===== src/rtl/serial_add_pkg.sv =====
// Shared FSM state type and width helpers for the serial adder scheduler.
package serial_add_pkg;

    typedef enum logic [2:0] {
        IDLE,
        CLEAR,
        SHIFT,
        FLUSH,
        DONE
    } state_t;

    // Bits needed to count WIDTH serial steps down to zero.
    function automatic int cnt_width(input int width);
        return (width > 1) ? $clog2(width) : 1;
    endfunction

    function automatic int id_width(input int nreq);
        return (nreq > 1) ? $clog2(nreq) : 1;
    endfunction

endpackage


===== src/rtl/rr_arbiter.sv =====
// Round-robin arbiter: grants the first requester at or above ptr, searching
// upward with wrap. The grant is only driven while advance is high.
module rr_arbiter
    import serial_add_pkg::*;
#(
    parameter int NREQ = 2,
    parameter int IDW  = id_width(NREQ)
) (
    input  logic [NREQ-1:0] req,
    input  logic [IDW-1:0]  ptr,
    input  logic            advance,
    output logic [NREQ-1:0] grant,
    output logic [IDW-1:0]  winner
);

    logic found;
    int   idx;

    always_comb begin
        grant  = '0;
        winner = '0;
        found  = 1'b0;
        idx    = 0;
        for (int off = 0; off < NREQ; off++) begin
            idx = int'(ptr) + off;
            if (idx >= NREQ) begin
                idx = idx - NREQ;
            end
            if (!found && req[idx]) begin
                found      = 1'b1;
                winner     = IDW'(idx);
                grant[idx] = advance;
            end
        end
    end

endmodule


===== src/rtl/serial_add_ctrl.sv =====
// Round-robin scheduler sharing one bit-serial adder among NREQ requesters.
// Subtract support is compiled in when SERIAL_ADD_CTRL_SUB_EN is defined.
//
//   state | meaning
//   IDLE  | arbitrate, accept one operand pair
//   CLEAR | preset adder carry
//   SHIFT | stream WIDTH operand bits LSB-first, collect sum bits
//   FLUSH | collect final carry as result MSB
//   DONE  | hold result until rsp handshake
module serial_add_ctrl
    import serial_add_pkg::*;
#(
    parameter int WIDTH = 8,
    parameter int NREQ  = 2,
    parameter int IDW   = id_width(NREQ)
) (
    input  logic                  clk,
    input  logic                  rst_n,
    input  logic [NREQ-1:0]       req_valid,
    output logic [NREQ-1:0]       req_ready,
    input  logic [NREQ*WIDTH-1:0] req_a,
    input  logic [NREQ*WIDTH-1:0] req_b,
    input  logic [NREQ-1:0]       req_sub,
    output logic                  rsp_valid,
    input  logic                  rsp_ready,
    output logic [IDW-1:0]        rsp_id,
    output logic [WIDTH:0]        rsp_sum,
    output logic                  add_in1,
    output logic                  add_in2,
    output logic                  add_clr,
    output logic                  add_cin,
    input  logic                  add_sum
);

    localparam int              CW       = cnt_width(WIDTH);
    localparam logic [CW-1:0]   CNT_LAST = CW'(WIDTH - 1);

    state_t           state;
    state_t           state_nxt;
    logic [IDW-1:0]   ptr;
    logic [IDW-1:0]   winner;
    logic [IDW-1:0]   id_q;
    logic [NREQ-1:0]  grant;
    logic [WIDTH-1:0] sa;
    logic [WIDTH-1:0] sb;
    logic [WIDTH-1:0] res_q;
    logic [WIDTH-1:0] res_shift;
    logic [CW-1:0]    cnt;
    logic             accept;
    logic             advance;
    logic             sub_bit;

    // Reset also masks the grant so req_ready is low while rst_n is low.
    assign advance   = (state == IDLE) && rst_n;
    assign accept    = |grant;
    assign req_ready = grant;

    rr_arbiter #(
        .NREQ (NREQ),
        .IDW  (IDW)
    ) u_arb (
        .req     (req_valid),
        .ptr     (ptr),
        .advance (advance),
        .grant   (grant),
        .winner  (winner)
    );

`ifdef SERIAL_ADD_CTRL_SUB_EN
    logic sub_q;

    always_ff @(posedge clk) begin
        if (!rst_n) begin
            sub_q <= 1'b0;
        end else if (accept) begin
            sub_q <= req_sub[winner];
        end
    end

    assign sub_bit = sub_q;
`else
    logic unused_sub;

    assign unused_sub = ^req_sub;
    assign sub_bit    = 1'b0;
`endif

    always_ff @(posedge clk) begin
        if (!rst_n) begin
            state <= IDLE;
        end else begin
            state <= state_nxt;
        end
    end

    always_comb begin
        state_nxt = state;
        add_in1   = 1'b0;
        add_in2   = 1'b0;
        add_clr   = 1'b0;
        add_cin   = 1'b0;
        case (state)
            IDLE: begin
                if (accept) begin
                    state_nxt = CLEAR;
                end
            end
            CLEAR: begin
                add_clr   = 1'b1;
                add_cin   = sub_bit;
                state_nxt = SHIFT;
            end
            SHIFT: begin
                add_in1 = sa[0];
                add_in2 = sb[0] ^ sub_bit;
                if (cnt == '0) begin
                    state_nxt = FLUSH;
                end
            end
            FLUSH: begin
                state_nxt = DONE;
            end
            DONE: begin
                // rsp_valid is high for the whole of DONE.
                if (rsp_ready) begin
                    state_nxt = IDLE;
                end
            end
            default: begin
                state_nxt = IDLE;
            end
        endcase
        if (!rst_n) begin
            add_in1 = 1'b0;
            add_in2 = 1'b0;
            add_clr = 1'b0;
            add_cin = 1'b0;
        end
    end

    // Sum bits enter at the top so the first bit ends up at bit 0.
    always_comb begin
        res_shift            = res_q >> 1;
        res_shift[WIDTH-1]   = add_sum;
    end

    always_ff @(posedge clk) begin
        if (!rst_n) begin
            ptr       <= '0;
            sa        <= '0;
            sb        <= '0;
            res_q     <= '0;
            cnt       <= '0;
            id_q      <= '0;
            rsp_valid <= 1'b0;
            rsp_id    <= '0;
            rsp_sum   <= '0;
        end else begin
            case (state)
                IDLE: begin
                    if (accept) begin
                        sa   <= req_a[winner*WIDTH +: WIDTH];
                        sb   <= req_b[winner*WIDTH +: WIDTH];
                        id_q <= winner;
                        ptr  <= (winner == IDW'(NREQ - 1)) ? '0 : winner + 1'b1;
                    end
                end
                CLEAR: begin
                    cnt <= CNT_LAST;
                end
                SHIFT: begin
                    sa    <= sa >> 1;
                    sb    <= sb >> 1;
                    res_q <= res_shift;
                    cnt   <= cnt - 1'b1;
                end
                FLUSH: begin
                    rsp_valid <= 1'b1;
                    rsp_sum   <= {add_sum, res_q};
                    rsp_id    <= id_q;
                end
                DONE: begin
                    if (rsp_ready) begin
                        rsp_valid <= 1'b0;
                    end
                end
                default: begin
                end
            endcase
        end
    end

endmodule


===== config.mk =====
export PLATFORM = asap7
export DESIGN_NAME = serial_add_ctrl
export DESIGN_NICKNAME = d
export VERILOG_FILES = /design/src/rtl/serial_add_pkg.sv /design/src/rtl/rr_arbiter.sv /design/src/rtl/serial_add_ctrl.sv
export SDC_FILE = /design/constraint.sdc
export NUM_CORES = 1
export LEC_CHECK = 0
export BUFFER_PORTS_ARGS = -buffer_cell BUFx4_ASAP7_75t_R
export CAP_MARGIN = 20
export CORE_MARGIN = 1.5
export CORE_UTILIZATION = 30
export CORNER = WC
export CTS_CLUSTER_SIZE = 8
export DETAILED_ROUTE_END_ITERATION = 10
export PLACE_DENSITY = 0.54
export SLEW_MARGIN = 15
export SYNTH_ARGS = -nofsm -noshare
export SYNTH_HDL_FRONTEND = slang
export SYNTH_HIERARCHICAL = 1
export SYNTH_MINIMUM_KEEP_SIZE = 0
export SYNTH_SLANG_ARGS = --single-unit

===== constraint.sdc =====
# times in ps, capacitances in fF
create_clock -name clk -period 470 [get_ports clk]
set_input_delay 70.5 -clock clk [delete_from_list [all_inputs] [get_ports clk]]
set_output_delay 70.5 -clock clk [all_outputs]
set_load 0.5 [all_outputs]

==> metrics, run 1 <==
top-count cell post-synth=AND3x1; cell leakage power=0.5580 uW; Worst-Skew Late Latency=82 ps; Finished Cell Area=40.58 um2; DRC viols=0; storage element area=12.54 um2; Core Util, Final=36.04%; Fin. Hold Viols=0; crit start category=flop; number of global-route vias before repair=2,290; Final Worst Setup Slack=18.81 ps; status=completed; Final setup viols=0; gpl congestion=0.4954; Detailed Routing Iterations Pass 1=2; Tmin final=451.2 ps; First DRT Iteration DRCs=30; CTS tree=built; Mapped Area=34.53 um2; WL per Instance=1.534 um; CP Capture Type=primary output; Rel. slew slack=48.71%; Clock Path Buffers=2; Critical Path AT=381 ps; hold depth=2; post-synth net total=345; YS warnings=33; Synth top area share=36.32%; largest net degree at the start of global routing=74; top area cells in the synthesized netlist=DFFHQNx1, AND3x1, OA211x2, BUFx2, NAND2x1; crit-path max FO=10; HP Class=primary input to flop; share of post-route cells with drive strength above 1=36.75%; ys flop type=DFFHQNx1; clock sinks=43; ant diodes=0; worst-margin pin slew=164.1 ps; Synth async-reset ratio=0%; first-pass GRT wire length=1064 um; Cells after Synth=305; synth cell count leaders=AND3x1, DFFHQNx1, INVx1, BUFx2; CTS root buffer=BUFx4; Reg2Reg Depth=7; floorplan row count=39; via density per instance=5.861; layout net count=372; cell taking the most area after synthesis=DFFHQNx1; grt ovf=0; Reg clk slew, reported paths=38 ps; wirelength, routed=629 um; area after detailed placement=39.45 um2; M4 Wirelength=55 um; P per Cell Area=7948 nW/um2; Avg Cell Area, Syn=0.1132 um2; core footprint=112.6 um2; IO Port Bufs=53; layout overhead on the synthesized area=17.53%; WL M2=269 um; Initial Utilization=30.67%; Fin Setup TNS=0 ps; Unique masters post-synth=25; DP Worst Slack=15.68 ps; VDD IR max=2989 uV; Fillers=578; MaxCap Viol Count=0; #FFs+latches synth=43; Total GRT Usage=4.196%; Num CTS Buffers=5; hpwl dp=485.3 um; final period utilization=96.00%; M3 WL=266 um; WS Path Type=flop to primary output; required time of the critical path=400 ps; hold_ws=48.74 ps; Final Max Tran Viols=0; die height=13.73 um; sequential share of the synthesized area=36.32%; die width=13.73 um; area of the multi-input gates=16.36 um2; Clock Skew=5.296 ps; Vias=2,403; CTS H-tree lvls=2; I/O pins=57; RSZ-0062 raised after global routing=no; fmax=2.216 GHz; Final ANT Viol Nets=0; full die area=188.4 um2
[cells in the final DEF, fill, tap and decap left out, drive strengths merged, types with 2 or more instances in the layout]
master / n
BUF: 72
AND3: 52
DFFHQN: 43
INV: 43
NAND2: 23
OA211: 23
AO21: 20
OR3: 17
AND2: 15
AND4: 6
OR2: 4
AOI21: 4
OAI21: 2
NOR2: 2
OA21: 2
[stage by stage]
step / total power, uW / cells
after floorplan: 259.0 / 305
after global placement: 265.8 / 403
after global routing: 336.8 / 410
after CTS: 325.6 / 410
final: 322.5 / 410
after detailed placement: 266.6 / 403
[report_power, final]
group          internal, uW  switching (uW)  leakage (uW)
Sequential              123            11.7         0.112
Clock                  32.5            28.2        0.0192
Combinational          65.6            61.1         0.427
Total                   221             101         0.558
[layer usage]
layer / global-route usage (%) / share of wire (%)
M2: 9.670 / 43
M5: 1.884 / 5.9
M3: 7.063 / 42
M4: 2.144 / 8.7
M7: 0 / 0
M6: 0 / 0
[registers in the layout, indices dropped and copies added, names as in the netlist]
name       flops
rsp_sum        9
res_q          8
sa             8
sb             8
cnt            3
state          3
id_q           1
ptr            1
rsp_id         1
rsp_valid      1
[path summary, 6_finish.rpt]
check | start | end | slack (ps)
setup / recovery | state[1] | add_in1 | 19
hold reg to reg | sa[7] | sa[7] | 97
hold / removal | add_sum | res_q[7] | 49
setup reg to reg | state[0] | sb[0] | 40
[area by class of cell]
class	instances	share of cell area (%)
inverter	42	4.671
timing repair buffer	66	15.88
clock inverter	1	0.1797
tap	78	5.605
multi-input combinational	173	40.32
clock buffer	6	2.336
tie	1	0.1078
sequential	43	30.90
[kinds of logic (layout without fill, tap and decap cells)]
logic type / count (synthesis) / after routing / synth area share (%)
other: 1 / 1 / 0.1267
and+or+nand+nor: 120 / 120 / 30.74
AOI/OAI and AO/OA: 52 / 52 / 15.88
xor gates and xnor gates: 1 / 1 / 0.4645
DFF: 43 / 43 / 36.32
buffers and inverters: 88 / 115 / 16.47
[critical path, cell delays in order (launching register included)]
cell,delay [ps]
DFFHQNx1,87
BUFx2,57
INVx2,25
AND3x4,53
AND3x1,41
BUFx4,35
[timing repair]
action,in CTS,in global routing
endpoints found under the setup margin,2,0
hold buffers,0,0
setup buffers,0,0
resized for setup,1,0
Power figures use the tool's default switching activity.
==> run 2: changes to the inputs <==
--- a/config.mk
+++ b/config.mk
@@ -10,9 +10,11 @@
 export CORE_MARGIN = 1.5
 export CORE_UTILIZATION = 30
 export CORNER = WC
+export CTS_BUF_LIST = BUFx4_ASAP7_75t_R
 export CTS_CLUSTER_SIZE = 8
 export DETAILED_ROUTE_END_ITERATION = 10
 export PLACE_DENSITY = 0.54
+export RECOVER_POWER = 100
 export SLEW_MARGIN = 15
 export SYNTH_ARGS = -nofsm -noshare
 export SYNTH_HDL_FRONTEND = slang
==> run 2 against run 1 <==
Compared with the run above: design area is 1.0% lower; clock-buffer cell count is 1 lower; register-to-register slack worse by 2 ps; clock power is 26% lower; sequential share of layout area is 0.31 points higher; hold slack hardly changed.
==> metrics, run 2 (synthesis results as in run 1) <==
RSZ-0062 raised after global routing=no; Clock Skew=5.118 ps; slowest CP cell=DFFHQNx1; Num CTS Buffers=5; Total GRT Usage=4.193%; VDD IR max=2954 uV; gpl congestion=0.4954; DP Worst Slack=15.68 ps; Worst-Skew Late Latency=82 ps; Initial Utilization=30.67%; delay-heaviest family, CP=buffers and inverters; required time of the critical path=400 ps; largest net degree at the start of global routing=74; Detailed Routing Iterations Pass 1=2; M3 WL=266 um; Fin. Hold Viols=0; final period utilization=96.01%; max incr delay on CP=87 ps; core footprint=112.6 um2; First DRT Iteration DRCs=32; Tmin final=451.3 ps; WL per Instance=1.537 um; IO Port Bufs=53; die width=13.73 um; share of post-route cells with drive strength above 1=36.45%; hold_ws=48.70 ps; layout overhead on the synthesized area=16.34%; worst-margin pin slew=164.2 ps; Reg clk slew, reported paths=38 ps; ant diodes=0; I/O pins=57; clock sinks=43; PostCTS Resize Cnt=1; CTS tree=built; Highest Signal Layer=M5; number of global-route vias before repair=2,291; Final Max Tran Viols=0; CTS H-tree lvls=2; CP Capture Type=primary output; Vias=2,420; crit-path max FO=10; MaxCap Viol Count=0; max reg flops=9; Final ANT Viol Nets=0; most frequent cells in the layout=BUFx4, AND3x1, DFFHQNx1; layout net count=372; status=completed; Critical Path AT=381 ps; crit start category=flop; via density per instance=5.902; wirelength, routed=630 um; hpwl dp=485.3 um; full die area=188.4 um2; DRC viols=0; Final setup viols=0; cell leakage power=0.5463 uW; WS Path Type=flop to primary output; commonest non-fill, non-tap cell in the layout=BUFx4; Most flops, register=rsp_sum; grt ovf=0; fmax=2.216 GHz; Buf/Inv on CP=3; WL M2=269 um; CTS root buffer=BUFx4; Rel. slew slack=48.70%; die height=13.73 um; first-pass GRT wire length=1064 um; P per Cell Area=7616 nW/um2; M4 Wirelength=57 um; floorplan row count=39; cts hold-fix bufs=0; Final Power=305.9 uW; Setup Buffers After CTS=0; HP Class=primary input to flop; Core Util, Final=35.68%; critical path, cell by cell=BUFx2 -> INVx2 -> AND3x4 -> AND3x1 -> BUFx4; Clock Path Buffers=2; Final Worst Setup Slack=18.73 ps
-- run 2: power by group --
group	internal, uW	switching (uW)
clock network	16.7	28.2
registers	123	11.7
logic	65.1	60.8
total	205	101
-- run 2: cell type report --
| class | instances | area [um2] |
|---|---|---|
| tie | 1 | 0.04374 |
| multi-input combinational | 173 | 16.36 |
| clock buffer | 5 | 0.5103 |
| clock inverter | 2 | 0.1604 |
| fill | 583 | 72.42 |
| timing repair buffer | 66 | 6.415 |
| sequential | 43 | 12.54 |
| tap | 78 | 2.274 |
| inverter | 42 | 1.866 |
-- run 2: stage by stage --
stage | TNS [ps] | area, um2 | instances
4_1_cts | 0 | 40.23 | 410
5_1_grt | 0 | 40.17 | 410
3_5_place_dp | 0 | 39.45 | 403
2_1_floorplan | -9.753 | 34.69 | 305
6_report | 0 | 40.17 | 410
3_3_place_gp | 0 | 39.45 | 403
-- run 2: metal layers --
metal	global-route usage (%)	vias to the layer above
M3	7.095	123
M2	9.614	1228
M4	2.144	33
M6	0	0
M1	-	1036
M5	1.884	0
M7	0	-
-- run 2: path summary, 6_finish.rpt --
check | start | endpoint | slack [ps] | depth (start not counted)
worst min register to register | sa[7] | sa[7] | 97 | 2
worst max register to register | state[1] | sa[5] | 39 | 7
worst max-delay path | state[1] | add_in1 | 19 | 5
worst min-delay path | add_sum | res_q[7] | 49 | 2
-- run 2: worst register-to-register path: stages, from the launching register on --
cell      delay [ps]
DFFHQNx1          86
AND4x1            56
AND3x1            52
OR2x2             36
AND4x1            61
BUFx2             55
AND3x1            44
OR3x1             25
